[config.mk]
export PLATFORM = asap7
export DESIGN_NAME = univ_shift_reg
export DESIGN_NICKNAME = d
export VERILOG_FILES = /design/src/rtl/univ_reg_pkg.sv /design/src/rtl/word_cnt.sv /design/src/rtl/univ_shift_reg.sv
export SDC_FILE = /design/constraint.sdc
export NUM_CORES = 1
export LEC_CHECK = 0
export BUFFER_PORTS_ARGS = -buffer_cell BUFx4_ASAP7_75t_R
export CAP_MARGIN = 10
export CORE_MARGIN = 3
export CORE_UTILIZATION = 49
export CORNER = TC
export CTS_CLUSTER_DIAMETER = 15
export CTS_CLUSTER_SIZE = 40
export DETAILED_ROUTE_END_ITERATION = 16
export PLACE_DENSITY_LB_ADDON = 0.25
export SLEW_MARGIN = 20
export SYNTH_ARGS = -nofsm -noshare
export SYNTH_HDL_FRONTEND = slang
export SYNTH_SLANG_ARGS = --single-unit
[constraint.sdc]
# times in ps, capacitances in fF
create_clock -name clk -period 240 [get_ports clk]
set_clock_uncertainty 5 [all_clocks]
set_input_delay 0 -clock clk [delete_from_list [all_inputs] [get_ports clk]]
set_output_delay 0 -clock clk [all_outputs]
set_load 1 [all_outputs]
[src/rtl/univ_reg_pkg.sv]
// univ_reg_pkg
// Shared definitions for the universal shift register:
//   - MODE_* : 3-bit operation codes driven on univ_shift_reg.mode
//   - cnt_width(width) : width of the shift counter able to hold 0..width-1
package univ_reg_pkg;

    localparam logic [2:0] MODE_HOLD = 3'b000;
    localparam logic [2:0] MODE_SHR  = 3'b001;
    localparam logic [2:0] MODE_SHL  = 3'b010;
    localparam logic [2:0] MODE_LOAD = 3'b011;
    localparam logic [2:0] MODE_ROR  = 3'b100;
    localparam logic [2:0] MODE_ROL  = 3'b101;
    localparam logic [2:0] MODE_CLR  = 3'b110;
    localparam logic [2:0] MODE_SET  = 3'b111;

    // One spare bit over $clog2 keeps power-of-two widths representable.
    function automatic int cnt_width(input int width);
        return $clog2(width) + 1;
    endfunction

endpackage

[src/rtl/word_cnt.sv]
// word_cnt
// Modulo-WIDTH shift counter with a registered wrap pulse.
// Ports:
//   clk    : clock, rising edge
//   rst_n  : synchronous active-low reset
//   inc    : count one shift this edge
//   clr    : restart the word (wins over inc)
//   cnt    : shifts counted in the current word, 0..WIDTH-1
//   wrap   : high for one cycle after the edge that completes a word
module word_cnt #(
    parameter int WIDTH = 8,
    parameter int CNT_W = 4
) (
    input  logic             clk,
    input  logic             rst_n,
    input  logic             inc,
    input  logic             clr,
    output logic [CNT_W-1:0] cnt,
    output logic             wrap
);

    localparam logic [CNT_W-1:0] LAST = CNT_W'(WIDTH - 1);

    logic [CNT_W-1:0] cnt_q, cnt_d;
    logic             wrap_q, wrap_d;

    always_comb begin
        cnt_d  = cnt_q;
        wrap_d = 1'b0;   // wrap is a pulse: any edge not finishing a word clears it
        if (clr) begin
            cnt_d = '0;
        end else if (inc) begin
            if (cnt_q == LAST) begin
                cnt_d  = '0;
                wrap_d = 1'b1;
            end else begin
                cnt_d = cnt_q + CNT_W'(1);
            end
        end
    end

    always_ff @(posedge clk) begin
        if (!rst_n) begin
            cnt_q  <= '0;
            wrap_q <= 1'b0;
        end else begin
            cnt_q  <= cnt_d;
            wrap_q <= wrap_d;
        end
    end

    assign cnt  = cnt_q;
    assign wrap = wrap_q;

endmodule

[src/rtl/univ_shift_reg.sv]
// univ_shift_reg
// WIDTH-bit universal register: hold, shift/rotate left/right, load, clear,
// set, all gated by en. A word counter pulses word_done after every WIDTH
// counted shifts/rotates so the block can act as a SERDES.
// Ports:
//   clk, rst_n      : clock and synchronous active-low reset (beats en/mode)
//   en, mode        : operation enable and select (univ_reg_pkg::MODE_*)
//   d               : parallel load data
//   sin_r, sin_l    : serial inputs entering MSB (SHR) / LSB (SHL)
//   q, qn           : register contents and its complement
//   sout_r, sout_l  : q[0] and q[WIDTH-1]
//   shift_cnt       : counted operations in the current word
//   word_done       : one-cycle pulse after the WIDTH-th counted operation
module univ_shift_reg
    import univ_reg_pkg::*;
#(
    parameter int               WIDTH     = 8,
    parameter logic [WIDTH-1:0] RESET_VAL = '0,
    parameter int               CNT_W     = cnt_width(WIDTH)
) (
    input  logic             clk,
    input  logic             rst_n,
    input  logic             en,
    input  logic [2:0]       mode,
    input  logic [WIDTH-1:0] d,
    input  logic             sin_r,
    input  logic             sin_l,
    output logic [WIDTH-1:0] q,
    output logic [WIDTH-1:0] qn,
    output logic             sout_r,
    output logic             sout_l,
    output logic [CNT_W-1:0] shift_cnt,
    output logic             word_done
);

    logic [WIDTH-1:0] q_q, q_d;
    logic             cnt_inc;
    logic             cnt_clr;

    always_comb begin
        q_d     = q_q;
        cnt_inc = 1'b0;
        cnt_clr = 1'b0;
        if (en) begin
            unique case (mode)
                MODE_HOLD: q_d = q_q;
                MODE_SHR: begin
                    q_d     = {sin_r, q_q[WIDTH-1:1]};
                    cnt_inc = 1'b1;
                end
                MODE_SHL: begin
                    q_d     = {q_q[WIDTH-2:0], sin_l};
                    cnt_inc = 1'b1;
                end
                MODE_LOAD: begin
                    q_d     = d;
                    cnt_clr = 1'b1;
                end
                MODE_ROR: begin
                    q_d     = {q_q[0], q_q[WIDTH-1:1]};
                    cnt_inc = 1'b1;
                end
                MODE_ROL: begin
                    q_d     = {q_q[WIDTH-2:0], q_q[WIDTH-1]};
                    cnt_inc = 1'b1;
                end
                MODE_CLR: begin
                    q_d     = '0;
                    cnt_clr = 1'b1;
                end
                MODE_SET: begin
                    q_d     = '1;
                    cnt_clr = 1'b1;
                end
                default: q_d = q_q;
            endcase
        end
    end

    always_ff @(posedge clk) begin
        if (!rst_n) begin
            q_q <= RESET_VAL;
        end else begin
            q_q <= q_d;
        end
    end

    word_cnt #(
        .WIDTH (WIDTH),
        .CNT_W (CNT_W)
    ) u_word_cnt (
        .clk   (clk),
        .rst_n (rst_n),
        .inc   (cnt_inc),
        .clr   (cnt_clr),
        .cnt   (shift_cnt),
        .wrap  (word_done)
    );

    assign q      = q_q;
    assign qn     = ~q_q;
    assign sout_r = q_q[0];
    assign sout_l = q_q[WIDTH-1];

endmodule

[asap7_excerpts/config.mk]
# Excerpt of asap7/config.mk
# A value set with ?= is a default, which the design's own settings replace.
export DONT_USE_CELLS          = *x1p*_ASAP7* *xp*_ASAP7*
export DONT_USE_CELLS          += SDF* ICG*
export MIN_ROUTING_LAYER       ?= M2
export MIN_CLK_ROUTING_LAYER   ?= M4
export MAX_ROUTING_LAYER       ?= M7
[asap7_excerpts/tech.lef]
# Excerpt of asap7/lef/asap7_tech_1x_201209.lef
LAYER M2
  TYPE ROUTING ;
  DIRECTION HORIZONTAL ;
  WIDTH 0.018 ;
  PITCH 0.045 0.036 ;
END M2
LAYER M3
  TYPE ROUTING ;
  DIRECTION VERTICAL ;
  PITCH 0.036 ;
  WIDTH 0.018 ;
END M3
LAYER M4
  TYPE ROUTING ;
  DIRECTION HORIZONTAL ;
  PITCH 0.048 ;
  WIDTH 0.024 ;
END M4
LAYER M5
  TYPE ROUTING ;
  DIRECTION VERTICAL ;
  PITCH 0.048 ;
  WIDTH 0.024 ;
END M5
LAYER M6
  TYPE ROUTING ;
  DIRECTION HORIZONTAL ;
  PITCH 0.064 ;
  WIDTH 0.032 ;
END M6
LAYER M7
  TYPE ROUTING ;
  DIRECTION VERTICAL ;
  PITCH 0.064 ;
  WIDTH 0.032 ;
  TYPE ROUTING ;
  DIRECTION VERTICAL ;
END M7
# Excerpt of asap7/lef/asap7sc7p5t_28_R_1x_220121a.lef
SITE asap7sc7p5t
  CLASS CORE ;
  SIZE 0.054 BY 0.270 ;
END asap7sc7p5t
[asap7_excerpts/setRC.tcl]
# Excerpt of asap7/setRC.tcl
# kohm/um and fF/um, for estimates until the routed wires are extracted.
set_layer_rc -layer M2 -resistance 4.62311E-02 -capacitance 1.84542E-01
set_layer_rc -layer M3 -resistance 3.63251E-02 -capacitance 1.53955E-01
set_layer_rc -layer M4 -resistance 2.03083E-02 -capacitance 1.89434E-01
set_layer_rc -layer M5 -resistance 1.93005E-02 -capacitance 1.71593E-01
set_layer_rc -layer M6 -resistance 1.18619E-02 -capacitance 1.76146E-01
set_layer_rc -layer M7 -resistance 1.25311E-02 -capacitance 1.47030E-01
set_wire_rc -signal -resistance 3.23151E-02 -capacitance 1.73323E-01
set_wire_rc -clock -resistance 5.13971E-02 -capacitance 1.44549E-01
[asap7_excerpts/cells.lib]
/* Parts of the Liberty data used for synthesis and timing (excerpt, values as in the source). It
   holds, for a selection of cell families, the type with the most instances after synthesis of the
   first run. Some cells of the worst setup path after synthesis of the first run are included.
   Delay tables are given for some arcs of that path, cut to the rows and columns near its slews and
   loads. The other tables are samples, cut to their first index points. All files have the units
   and conditions of the first. Everything else is left out. */
/* asap7/lib/NLDM/asap7sc7p5t_INVBUF_RVT_TT_nldm_220122.lib.gz */
library (asap7sc7p5t_INVBUF_RVT_TT_nldm_211120) {
  delay_model : table_lookup;
  capacitive_load_unit (1,ff);
  leakage_power_unit : "1pW";
  time_unit : "1ps";
  voltage_unit : "1V";
  input_threshold_pct_fall : 50;
  input_threshold_pct_rise : 50;
  nom_temperature : 25;
  nom_voltage : 0.7;
  output_threshold_pct_fall : 50;
  output_threshold_pct_rise : 50;
  slew_lower_threshold_pct_fall : 10;
  slew_lower_threshold_pct_rise : 10;
  slew_upper_threshold_pct_fall : 90;
  slew_upper_threshold_pct_rise : 90;
  operating_conditions (PVT_0P7V_25C) {
    process : 1;
    temperature : 25;
    voltage : 0.7;
  }
  cell (INVx1_ASAP7_75t_R) {
    area : 0.04374;
    leakage_power () {
      value : 51.1588;
    }
    pin (Y) {
      direction : output;
      function : "!A";
      max_capacitance : 46.08;
    }
    pin (A) {
      direction : input;
      capacitance : 0.619928;
      rise_capacitance : 0.619928;
      fall_capacitance : 0.619647;
    }
  }
}
/* asap7/lib/NLDM/asap7sc7p5t_OA_RVT_TT_nldm_211120.lib.gz */
library (asap7sc7p5t_OA_RVT_TT_nldm_211120) {
  power_lut_template (power_template_7x7_x1) {
    variable_1 : input_transition_time;
    variable_2 : total_output_net_capacitance;
  }
  cell (OA211x2_ASAP7_75t_R) {
    area : 0.11664;
    leakage_power () {
      value : 158.446;
    }
    pin (Y) {
      direction : output;
      function : "(A1 * B * C) + (A2 * B * C)";
      max_capacitance : 92.16;
      internal_power () {
        related_pin : "C";
        when : "(!A1 * A2 * B)";
        rise_power (power_template_7x7_x1) {
          index_1 ("5, 10");
          index_2 ("1.44, 2.88, 5.76");
          values ( \
            "0.182451, 0.188444, 0.196101", \
            "0.18054, 0.186668, 0.194851" \
          );
        }
      }
    }
    pin (A1) {
      direction : input;
      capacitance : 0.488092;
      rise_capacitance : 0.483123;
      fall_capacitance : 0.488092;
    }
    pin (A2) {
      direction : input;
      capacitance : 0.516908;
      rise_capacitance : 0.516651;
      fall_capacitance : 0.516908;
    }
    pin (B) {
      direction : input;
      capacitance : 0.393812;
      rise_capacitance : 0.393812;
      fall_capacitance : 0.387549;
    }
    pin (C) {
      direction : input;
      capacitance : 0.404454;
      rise_capacitance : 0.404454;
      fall_capacitance : 0.395856;
    }
  }
}
/* asap7/lib/NLDM/asap7sc7p5t_SEQ_RVT_TT_nldm_220123.lib */
library (asap7sc7p5t_SEQ_RVT_TT_nldm_220123) {
  lu_table_template (delay_template_7x7) {
    variable_1 : input_net_transition;
    variable_2 : total_output_net_capacitance;
  }
  power_lut_template (passive_power_template_7x1) {
    variable_1 : input_transition_time;
  }
  cell (DFFHQNx1_ASAP7_75t_R) {
    area : 0.2916;
    leakage_power () {
      value : 229.737;
    }
    pin (QN) {
      direction : output;
      function : "IQN";
      max_capacitance : 46.08;
      timing () {
        related_pin : "CLK";
        timing_sense : non_unate;
        timing_type : rising_edge;
        cell_fall (delay_template_7x7) {
          index_1 ("5, 10");
          index_2 ("2.88, 5.76");
          values ( \
            "58.9449, 71.3712", \
            "60.6831, 73.1098" \
          );
        }
      }
    }
    pin (CLK) {
      direction : input;
      capacitance : 0.474736;
      rise_capacitance : 0.474467;
      fall_capacitance : 0.474736;
      internal_power () {
        when : "(!D * !QN)";
        fall_power (passive_power_template_7x1) {
          index_1 ("5, 10");
          values ( \
            "0.573837, 0.570405" \
          );
        }
      }
    }
    pin (D) {
      direction : input;
      capacitance : 0.558822;
      rise_capacitance : 0.558822;
      fall_capacitance : 0.555706;
    }
    ff (IQN,IQNN) {
      clocked_on : "CLK";
      next_state : "!D";
    }
  }
}
/* asap7/lib/NLDM/asap7sc7p5t_SIMPLE_RVT_TT_nldm_211120.lib.gz */
library (asap7sc7p5t_SIMPLE_RVT_TT_nldm_211120) {
  lu_table_template (delay_template_7x7_x1) {
    variable_1 : input_net_transition;
    variable_2 : total_output_net_capacitance;
  }
  cell (NOR3x1_ASAP7_75t_R) {
    area : 0.16038;
    pin (Y) {
      direction : output;
      function : "(!A * !B * !C)";
      max_capacitance : 46.08;
      timing () {
        related_pin : "C";
        timing_sense : negative_unate;
        timing_type : combinational;
        cell_rise (delay_template_7x7_x1) {
          index_1 ("10, 20, 40");
          index_2 ("0.72, 1.44");
          values ( \
            "13.4877, 16.3987", \
            "15.7965, 18.8082", \
            "18.843, 22.2497" \
          );
        }
      }
    }
    pin (A) {
      direction : input;
      capacitance : 1.31584;
      rise_capacitance : 1.31584;
      fall_capacitance : 1.31276;
    }
    pin (B) {
      direction : input;
      capacitance : 1.27821;
      rise_capacitance : 1.22697;
      fall_capacitance : 1.27821;
    }
    pin (C) {
      direction : input;
      capacitance : 1.2352;
      rise_capacitance : 1.17855;
      fall_capacitance : 1.2352;
    }
  }
  cell (OR2x2_ASAP7_75t_R) {
    area : 0.08748;
    pin (Y) {
      direction : output;
      function : "(A) + (B)";
      max_capacitance : 92.16;
      timing () {
        related_pin : "B";
        timing_sense : positive_unate;
        timing_type : combinational;
        cell_fall (delay_template_7x7_x1) {
          index_1 ("10, 20, 40, 80");
          index_2 ("1.44, 2.88");
          values ( \
            "24.0987, 27.5225", \
            "27.3217, 30.7461", \
            "33.2661, 36.7419", \
            "41.655, 45.286" \
          );
        }
      }
    }
    pin (A) {
      direction : input;
      capacitance : 0.506717;
      rise_capacitance : 0.495458;
      fall_capacitance : 0.506717;
    }
    pin (B) {
      direction : input;
      capacitance : 0.520764;
      rise_capacitance : 0.520764;
      fall_capacitance : 0.519559;
    }
  }
  cell (OR5x1_ASAP7_75t_R) {
    area : 0.11664;
    pin (Y) {
      direction : output;
      function : "(A) + (B) + (C) + (D) + (E)";
      max_capacitance : 46.08;
      timing () {
        related_pin : "A";
        timing_sense : positive_unate;
        timing_type : combinational;
        cell_fall (delay_template_7x7_x1) {
          index_1 ("20, 40");
          index_2 ("0.72, 1.44, 2.88");
          values ( \
            "39.6662, 44.2094, 51.4692", \
            "45.0645, 49.4377, 56.6735" \
          );
        }
      }
    }
    pin (A) {
      direction : input;
      capacitance : 0.516661;
      rise_capacitance : 0.516661;
      fall_capacitance : 0.515297;
    }
    pin (B) {
      direction : input;
      capacitance : 0.469667;
      rise_capacitance : 0.458156;
      fall_capacitance : 0.469667;
    }
    pin (C) {
      direction : input;
      capacitance : 0.468006;
      rise_capacitance : 0.456165;
      fall_capacitance : 0.468006;
    }
    pin (D) {
      direction : input;
      capacitance : 0.468636;
      rise_capacitance : 0.457041;
      fall_capacitance : 0.468636;
    }
    pin (E) {
      direction : input;
      capacitance : 0.505944;
      rise_capacitance : 0.493509;
      fall_capacitance : 0.505944;
    }
  }
}
The excerpt's cells in the synthesized netlist of the first run
{"cell": "INVx1", "count": 24, "area_um2": 1.050}
{"cell": "DFFHQNx1", "count": 13, "area_um2": 3.791}
{"cell": "OA211x2", "count": 10, "area_um2": 1.166}
{"cell": "OR2x2", "count": 3, "area_um2": 0.262}
{"cell": "NOR3x1", "count": 1, "area_um2": 0.160}
{"cell": "OR5x1", "count": 1, "area_um2": 0.117}
{"cell": "other types (20)", "count": 50, "area_um2": 6.313}
{"cell": "total", "count": 102, "area_um2": 12.860}

Slew, load and delay along the worst setup path after synthesis of the first run
No wires, ideal clock.
{"block": "synth_launch", "path_kind": "register to register", "launch_clock_arrival_ps": 0.0}
{"cell": "DFFHQNx1", "arc": "CLK to QN", "edge_in_out": "rise to fall", "in_slew_ps": 0.0, "load_cap_fF": 3.67, "arc_delay_ps": 60.6, "out_arrival_ps": 60.6}
{"cell": "OR5x1", "arc": "A to Y", "edge_in_out": "fall to fall", "in_slew_ps": 40.0, "load_cap_fF": 2.10, "arc_delay_ps": 52.7, "out_arrival_ps": 113.4}
{"cell": "OR2x2", "arc": "B to Y", "edge_in_out": "fall to fall", "in_slew_ps": 26.2, "load_cap_fF": 2.37, "arc_delay_ps": 31.4, "out_arrival_ps": 144.8}
{"cell": "NOR3x1", "arc": "C to Y", "edge_in_out": "fall to rise", "in_slew_ps": 14.6, "load_cap_fF": 0.56, "arc_delay_ps": 13.9, "out_arrival_ps": 158.7}
{"block": "synth_path_end", "arrival_time_ps": 158.7, "required_time_ps": 213.6, "slack_ps": 55.0}

==> impl_results.md, run 1 <==
* End point of the critical path: q[7]$_SDFFE_PN0P_
* Area of the multi-input gates at 7.17 um2
* Setup-failing EPs final at 0
* Share of layout cells above drive strength 1 at 48.9%
* First-pass GRT wire length at 503 um
* Drt drc at 0
* Crit-path cells: OR4x2 > OA211x2 > AOI221x1
* Num Clock Sinks at 13
* CP max FO at 5
* Reg-to-Reg End: q[7]$_SDFFE_PN0P_
* Largest net degree at the start of global routing at 15
* Slew HR at 68.5%
* Vias in the first global route at 996
* Hold Fails Final Rpt at 0
* R2R Setup Slk at 51 ps
* FP Rows at 18
* Crit path kind: reg2reg
* Unrepaired setup endpoints after global routing: false
* Final WS setup at 50.6 ps
* Worst-path clk slew at 24 ps
* Hold WS at 2.27 ps
* CTS Buffer Depth at 2
* Leakage power at 14.8 nW
* Worst-case reg-to-reg path depth at 3
* Crit path launch: q[0]$_SDFFE_PN0P_
* CP endpoint kind: register
* Fmax at 5.28 GHz
* Final period utilization at 78.9%
* Post-CTS setup buffers at 0
* Starting Density at 52.1%
* Post-Synthesis Cell Area at 12.9 um2
* Routed Antenna Nets at 0
* Post-route cell area at 17.3 um2
* Nets at 156
* GRT Total Usage at 3.22%
* Max-slew violations at 0
* TritonCTS clock tree: done
* Vias per inst at 5.91
* Cell Count, Final, Fillers Out at 175
* Place WS at 46.7 ps
* Syn_area_per_cell at 0.126 um2
* Sequential area share after synthesis at 29.5%
* Bufs and invs on worst path at 0
* FF/Latch Area at 3.79 um2
* Main flop type after synthesis: DFFHQNx1
* I/O pins at 39
* Actual slew at the worst max-slew pin at 101 ps
* Routed wire per std cell at 1.87 um
* Placed insts at 170
* Max VDD drop at 4450 uV
* Max-Cap Viols at 0
* Register bit count reported by yosys at 13
* Cell count after synthesis at 102
* Port bufs at 38
* Worst Path Required at 264 ps
* DP Wirelength at 282 um
* Final core occ at 70.2%
* # fillers at 143
* Status: completed
* Max stage delay cell, worst path: DFFHQNx1
* Netlist cell types at 26
* Hold Crit Class: in2reg
* Die Wd at 11.1 um
* Pwr dens at 9650 mW/mm2
* Root buf cell: BUFx2
* TritonCTS Buffers at 3
* Final WL at 328 um
* Die area at 124 um2
* Critical R2R Launch: q[0]$_SDFFE_PN0P_
* GPL Wtd Cong at 0.463
* Area growth syn-to-layout at 34.6%
* Synthesized net count at 118
* CP delay by family, top: flip-flops
* Crit. path cell count at 3
* Post-Route Setup TNS at 0 ps
* Asr flop ratio synth at 0%
* Vias at 1035
* DRT Pass-1 Iters at 2
* Placed inst area at 16.9 um2
* Core area at 24.7 um2
* Design Power at 167 uW
* Clock Latency Late Sink at 41 ps
* Crit path time final at 189 ps
* Grt total ovfl at 0
* Antenna cells at 0
* CP Launch Type: register
* CTS H-tree lvls at 1
* DR iter-0 viols at 47
* Ys Warns at 1
* Height of the die at 11.1 um
* CP Data Arrival Time at 213 ps
* Worst path max stage delay at 71 ps
[final cells by class]
cell class              count  share of cell area (%)
flip-flops and latches     13                    21.9
multi-input cells          59                    41.4
inverters                  24                    6.07
repair buffers             39                    22.8
well taps                  36                    6.07
clock buffers               4                    1.68
[registers in the layout, indices dropped and copies added, names as in the netlist]
| signal | flops |
|---|---|
| u_word_cnt.cnt | 4 |
| q | 8 |
| u_word_cnt.wrap | 1 |
[synthesized netlist by cell type (2+ instances only)]
cell type  count  area share [%]
OR3x1          7             4.8
BUFx6f         3             3.4
AO21x1         8             5.4
XOR2x2         2             2.5
AOI221x1       8              13
NAND2x1        4             2.7
INVx1         24             8.2
OR2x2          3             2.0
OA211x2       10             9.1
AND3x2         2             1.6
BUFx2          2             1.1
DFFHQNx1      13              29
AND2x2         3             2.0
[cells by family after synthesis]
group / after synthesis / share of synthesized area (%)
simple gates: 26 / 21.0
fa+ha+maj: 1 / 1.13
flops: 13 / 29.5
buf+inv: 30 / 14.7
xor+xnor: 2 / 2.49
compound gates: 30 / 31.2
[layer usage]
layer  global-route usage (%)  routed length, um  vias to the layer above
M1                          -                  -                      423
M2                       5.65                103                      528
M3                       5.53                140                       64
M4                       2.75                 54                       20
M5                       2.12                 29                        0
M6                          0                  0                        0
M7                          0                  0                        -
[cells in the final DEF (no fill, tap or decap)]
master,Yosys,layout
AND2x2,3,3
AND3x1,1,1
AND3x2,2,2
AO21x1,8,8
AOI211x1,1,1
AOI21x1,1,1
AOI221x1,8,8
BUFx2,2,5
BUFx4,0,38
DFFHQNx1,13,13
INVx1,24,24
MAJx3,1,1
NAND2x1,4,4
NAND2x2,1,1
NOR2x1,1,1
NOR3x1,1,1
NOR3x2,1,1
OA211x2,10,10
OA21x2,1,1
OAI21x1,1,1
OR2x2,3,3
OR3x1,7,7
OR4x2,1,1
OR5x1,1,1
XOR2x2,2,2
[worst register-to-register path, stage delays in order (launching register included)]
cell	delay [ps]
DFFHQNx1	71
OR4x2	49
OA211x2	37
AOI221x1	16
[how the worst min path moves through the flow]
stage | cells after the start | from | endpoint | slack, ps
6_report | 3 | en | q[4]$_SDFFE_PN0P_ | 2
2_1_floorplan | 1 | rst_n | u_word_cnt.cnt[0]$_SDFFE_PP0P_ | 18
5_1_grt | 3 | en | q[6]$_SDFFE_PN0P_ | 3
4_1_cts | 3 | en | q[4]$_SDFFE_PN0P_ | 1
3_3_place_gp | 2 | rst_n | u_word_cnt.cnt[0]$_SDFFE_PP0P_ | 41
3_5_place_dp | 2 | rst_n | u_word_cnt.cnt[0]$_SDFFE_PP0P_ | 42
[power breakdown]
group          internal [mW]  switching, mW  leakage [nW]  total [mW]
Clock                 0.0169         0.0205         0.273      0.0374
Sequential            0.0689        0.00553          2.91      0.0744
Combinational         0.0316         0.0235          11.7      0.0551
Total                  0.117         0.0495          14.8       0.167
[repair_timing]
| action | 4_1_cts | 5_1_grt |
|---|---|---|
| resized for setup | 0 | 0 |
| hold buffers | 1 | 0 |
| hold endpoints to repair | 1 | 0 |
No activity file was read; power rests on OpenSTA's default activity.
==> run 2: changes to the inputs <==
==> constraint.sdc (replaced) <==
# times in ps, capacitances in fF
create_clock -name clk -period 190 [get_ports clk]
set_clock_uncertainty 5 [all_clocks]
set_input_delay 0 -clock clk [delete_from_list [all_inputs] [get_ports clk]]
set_output_delay 0 -clock clk [all_outputs]
set_load 1 [all_outputs]
==> run 2 against run 1 <==
Effect of this change:
- flip-flop and latch count unchanged
- clock power rose by 28%
- critical path type unchanged
- die area unchanged
==> impl_results.md, run 2 (synthesis gave the netlist of run 1 again) <==
* Status: completed
* Max-slew violations at 0
* DRT Pass-1 Iters at 2
* Worst Path Required at 216 ps
* Hold_sp: sin_l
* DR iter-0 viols at 38
* Crit path time final at 174 ps
* Crit path launch: u_word_cnt.cnt[1]$_SDFFE_PP0P_
* Reg-to-Reg End: u_word_cnt.wrap$_SDFF_PP0_
* Final WL at 353 um
* TritonCTS clock tree: done
* Antenna cells at 0
* Share of layout cells above drive strength 1 at 53.3%
* R2R Setup Slk at 16 ps
* CTS Buffer Depth at 2
* Vias per inst at 5.78
* TritonCTS Buffers at 3
* Area growth syn-to-layout at 44.6%
* Largest net degree at the start of global routing at 10
* GRT Total Usage at 3.41%
* Root buf cell: BUFx2
* Clock Latency Late Sink at 41 ps
* Actual slew at the worst max-slew pin at 45.7 ps
* Hold Crit Class: in2reg
* Height of the die at 11.1 um
* Vias at 1086
* Hold Fails Final Rpt at 0
* Pwr dens at 11900 mW/mm2
* Starting Density at 52.1%
* Nets at 169
* Drt drc at 0
* Unrepaired setup endpoints after global routing: false
* Die area at 124 um2
* Worst-case reg-to-reg path depth at 3
* Die Wd at 11.1 um
* Fmax at 5.75 GHz
* FP Rows at 18
* Commonest non-fill, non-tap cell in the layout: BUFx4
* Routed Antenna Nets at 0
* CP Data Arrival Time at 200 ps
* CP endpoint kind: register
* Final period utilization at 91.6%
* Max VDD drop at 5700 uV
* CP max FO at 3
* Cell Count, Final, Fillers Out at 188
* Num Clock Sinks at 13
* Slew HR at 85.7%
* Critical R2R Launch: u_word_cnt.cnt[1]$_SDFFE_PP0P_
* Commonest cells after routing, fill and taps aside: BUFx4, INVx1, DFFHQNx1, OA211x2
* M3 routed wirelength at 159 um
* Hold WS at 10.4 ps
* Crit path kind: reg2reg
* Leakage power at 16.7 nW
* I/O pins at 39
* GPL Wtd Cong at 0.457
* Length of routed M4 wiring at 53 um
* Grt total ovfl at 0
* Routed wire per std cell at 1.88 um
* Largest register FFs at 8
* Placed insts at 181
* Max-Cap Viols at 0
* CTS H-tree lvls at 1
* First-pass GRT wire length at 526 um
* Worst-path clk slew at 25 ps
* M2 WL at 108 um
* Post-Route Setup TNS at 0 ps
* DP Wirelength at 299 um
* Setup-failing EPs final at 0
* Vias in the first global route at 1049
* Core area at 24.7 um2
* Port bufs at 38
* CP Launch Type: register
* End point of the critical path: u_word_cnt.wrap$_SDFF_PP0_
-- run 2: changes by cell type in the layout (fill, tap and decap cells not counted) --
cell | previous run | this run
BUFx3 | 0 | 8
BUFx2 | 5 | 7
BUFx6f | 0 | 3
-- run 2: cell type report --
class | instances | area, um2
Sequential cell | 13 | 3.79
Fill cell | 150 | 6.08
Timing Repair Buffer | 52 | 5.23
Clock buffer | 4 | 0.292
Multi-Input combinational cell | 59 | 7.17
Inverter | 24 | 1.05
Tap cell | 36 | 1.05
-- run 2: what timing repair did --
action,4_1_cts,5_1_grt
hold endpoints to repair,2,2
gates resized for setup,0,0
hold buffers,2,1
setup buffers,0,0
-- run 2: how the worst min path moves through the flow --
stage	slack (ps)	endpoint	depth (start not counted)
after floorplan	18	u_word_cnt.cnt[0]$_SDFFE_PP0P_	1
after CTS	0.3	q[5]$_SDFFE_PN0P_	3
final	10	q[0]$_SDFFE_PN0P_	4
after global placement	41	u_word_cnt.cnt[0]$_SDFFE_PP0P_	2
after detailed placement	42	u_word_cnt.cnt[0]$_SDFFE_PP0P_	2
after global routing	12	u_word_cnt.cnt[0]$_SDFFE_PP0P_	3
-- run 2: through the flow --
stage,setup slack (ps),instance area [um2],power (mW),utilization [%]
after floorplan,4.98,12.9,0.140,-
after global placement,5.69,18.1,0.175,73.3
after detailed placement,4.32,18.1,0.176,73.3
after CTS,17.7,18.5,0.222,75.1
after global routing,13.3,18.6,0.229,75.4
final,16.0,18.6,0.220,75.4
-- run 2: power by group --
part           leakage [nW]  switching, mW  internal, mW
clock network         0.273         0.0264        0.0214
logic                  13.5         0.0336        0.0468
registers              2.91        0.00515        0.0870
-- run 2: worst max-delay path, cell delays in order, from the launching register on --
cell      delay (ps)
DFFHQNx1          57
OR5x1             54
OR2x2             33
NOR3x1            15
-- run 2: metal layers --
layer	vias to the layer above	share of wire, %	track usage, %
M1	449	-	-
M3	64	45	6.02
M7	-	0	0
M4	20	15	2.52
M5	0	9.1	2.41
M6	0	0	0
M2	553	31	5.98
==> run 3: changes to the inputs <==
--- a/config.mk
+++ b/config.mk
@@ -5,15 +5,18 @@
 export SDC_FILE = /design/constraint.sdc
 export NUM_CORES = 1
 export LEC_CHECK = 0
+export ABC_AREA = 1
 export BUFFER_PORTS_ARGS = -buffer_cell BUFx4_ASAP7_75t_R
 export CAP_MARGIN = 10
+export CORE_ASPECT_RATIO = 1.75
 export CORE_MARGIN = 3
-export CORE_UTILIZATION = 49
+export CORE_UTILIZATION = 51
 export CORNER = TC
 export CTS_CLUSTER_DIAMETER = 15
 export CTS_CLUSTER_SIZE = 40
 export DETAILED_ROUTE_END_ITERATION = 16
 export PLACE_DENSITY_LB_ADDON = 0.25
+export SETUP_SLACK_MARGIN = 20.0
 export SLEW_MARGIN = 20
 export SYNTH_ARGS = -nofsm -noshare
 export SYNTH_HDL_FRONTEND = slang
==> run 3 against run 2 <==
Effect of this change:
- global-route usage up 0.18 points
- synthesized cell count increased by 23%
- via count increased by 16%
- register-to-register slack gained 7 ps
- critical endpoint is now u_word_cnt.cnt[2]$_SDFFE_PP0P_
- highest routed layer unchanged
- first-iteration DRC count shrank 42%
- design area grew 17%
==> impl_results.md, run 3 <==
* Status: completed
* Post-Synthesis Cell Area at 15.0 um2
* Flop pwr share at 41.3%
* Asr flop ratio synth at 0%
* Final period utilization at 88.1%
* Largest net degree at the start of global routing at 10
* Int Power at 150 uW
* Num Clock Sinks at 13
* Die area at 133 um2
* CTS Buffer Depth at 2
* TritonCTS Buffers at 3
* First-pass GRT wire length at 609 um
* Worst path max stage delay at 65 ps
* Hold Crit Class: in2reg
* M2 WL at 126 um
* Routed wire per std cell at 1.72 um
* Crit-path cells: NOR2x1 > XOR2x2 > NAND2x1 > AOI21x1
* FP Rows at 25
* Setup-failing EPs final at 0
* I/O pins at 39
* Gate power share at 37.1%
* CP Data Arrival Time at 192 ps
* Net Sw Frac at 33.6%
* Cell accounting for the most synthesized area: DFFHQNx1
* CP max FO at 3
* Height of the die at 13.2 um
* Max stage delay cell, worst path: DFFHQNx1
* Vias at 1258
* Largest register FFs at 8
* Clock Latency Late Sink at 42 ps
* CP Launch Type: register
* Sequential area share after synthesis at 25.2%
* Ys Warns at 1
* Max-slew violations at 0
* Commonest cells after routing, fill and taps aside: BUFx4, AOI21x1, INVx1, BUFx2, NOR2x1
* Pwr dens at 10400 mW/mm2
* Dominant cells by area after synthesis: DFFHQNx1, AOI21x1, NOR2x1, NAND2x1, AO21x1
* Vias in the first global route at 1223
* Slew HR at 69.0%
* Clk pwr share at 21.6%
* Netlist cell types at 23
* Synthesized net count at 141
* Worst Path Required at 214 ps
* Unrepaired setup endpoints after global routing: true
* Cell count after synthesis at 125
* Root buf cell: BUFx2
* Nets at 199
* Hold Fails Final Rpt at 0
* Grt total ovfl at 0
* DRT Pass-1 Iters at 2
* Yosys top cell area share at 25.2%
* Starting Density at 54.9%
* Bufs and invs on worst path at 0
* Commonest non-fill, non-tap cell in the layout: BUFx4
* Register bit count reported by yosys at 13
* Leakage power at 18.8 nW
* Routed Antenna Nets at 0
* Vias per inst at 5.42
* GPL Wtd Cong at 0.518
* CP delay by family, top: flip-flops
* P_sw at 76.0 uW
* GRT Total Usage at 3.59%
* Max VDD drop at 4320 uV
* Post-Route Setup TNS at 0 ps
* Antenna cells at 0
* Worst-path clk slew at 25 ps
* Design Power at 226 uW
* Syn_area_per_cell at 0.120 um2
* Actual slew at the worst max-slew pin at 99.1 ps
* Fmax at 5.97 GHz
* Final WL at 398 um
* Core area at 27.3 um2
* Crit path time final at 167 ps
* DR iter-0 viols at 22
* Area growth syn-to-layout at 44.5%
* M3 routed wirelength at 187 um
* Top post-synthesis cells by count: AOI21x1, INVx1, DFFHQNx1, NOR2x1, NAND2x1
* DP Wirelength at 335 um
* Length of routed M4 wiring at 52 um
* Port bufs at 38
* Share of layout cells above drive strength 1 at 41.2%
* Max-Cap Viols at 0
* Cell with the most instances after synthesis: AOI21x1
* CP endpoint kind: register
* TritonCTS clock tree: done
* Die Wd at 10.1 um
* CTS H-tree lvls at 1
* Crit path kind: reg2reg
* Drt drc at 0
* Main flop type after synthesis: DFFHQNx1
## run 3: cell count changes after synthesis, sizes merged, moves of 2 or more
cell | previous run | this run
OR3 | 7 | 0
NAND2 | 5 | 14
NAND3 | 0 | 4
AND2 | 3 | 1
NOR3 | 2 | 4
AOI21 | 1 | 31
OR2 | 3 | 0
NOR2 | 1 | 15
INV | 24 | 22
OA211 | 10 | 0
AOI221 | 8 | 0
## run 3: layout make-up
type / count / area (um2)
Multi-Input combinational cell: 85 / 9.62
Fill cell: 144 / 5.64
Timing Repair Buffer: 58 / 5.44
Sequential cell: 13 / 3.81
Tap cell: 50 / 1.46
Inverter: 22 / 1.08
Clock buffer: 4 / 0.292
## run 3: final timing paths
path                                        from                             end  slack (ps)  cells past startpoint
hold / removal                              d[7]               q[7]$_SDFFE_PN0P_           1                      5
hold reg to reg   u_word_cnt.cnt[3]$_SDFFE_PP0P_  u_word_cnt.cnt[3]$_SDFFE_PP0P_          53                      1
setup / recovery  u_word_cnt.cnt[0]$_SDFFE_PP0P_  u_word_cnt.cnt[2]$_SDFFE_PP0P_          23                      4
setup reg to reg  u_word_cnt.cnt[0]$_SDFFE_PP0P_  u_word_cnt.cnt[2]$_SDFFE_PP0P_          23                      4
## run 3: through the flow
| stage | setup WS (ps) | std cells | util (%) | hold WS [ps] | cell area, um2 |
|---|---|---|---|---|---|
| after CTS | 21.0 | 228 | 78.0 | 0.715 | 21.3 |
| after global routing | 17.8 | 232 | 79.4 | 1.50 | 21.7 |
| final | 22.6 | 232 | 79.4 | 1.11 | 21.7 |
| after detailed placement | 12.8 | 210 | 73.2 | 29.4 | 20.0 |
| after global placement | 14.9 | 210 | 73.2 | 28.7 | 20.0 |
| after floorplan | 27.2 | 125 | - | 3.62 | 15.0 |
## run 3: cell families after synthesis
logic type	Yosys count	synth area share (%)
buffers and inverters	27	10.7
flip-flops	13	25.2
AND/OR/NAND/NOR	40	29.5
AO/OA/AOI/OAI	42	31.3
XOR/XNOR	3	3.30
## run 3: layer usage
layer  global-route usage [%]  vias up  share of wire, %
M2                       5.97      658                32
M6                          0        0                 0
M3                       7.15       65                47
M7                          0        -                 0
M1                          -      512                 -
M5                       1.80        0               8.0
M4                       2.64       23                13
## run 3: power groups by stage
stage | sequential, mW | clock [mW] | combinational [mW]
floorplan | 0.0978 | 0 | 0.0460
CTS | 0.0944 | 0.0488 | 0.0812
global route | 0.0939 | 0.0516 | 0.0883
global placement | 0.0982 | 0 | 0.0742
finish | 0.0935 | 0.0488 | 0.0838
detailed placement | 0.0983 | 0 | 0.0753
## run 3: worst reg2reg max path, stage delays in order (launching register included)
cell and delay [ps]:
DFFHQNx1 65, NOR2x1 24, XOR2x2 39, NAND2x1 9, AOI21x1 12
## run 3: repair_timing
item,CTS,global route
gates cloned,0,0
gates resized for setup,0,1
setup buffers,1,4
endpoints found under the setup margin,2,6
hold buffers,13,0
hold endpoints to repair,11,0
pin swaps,0,3
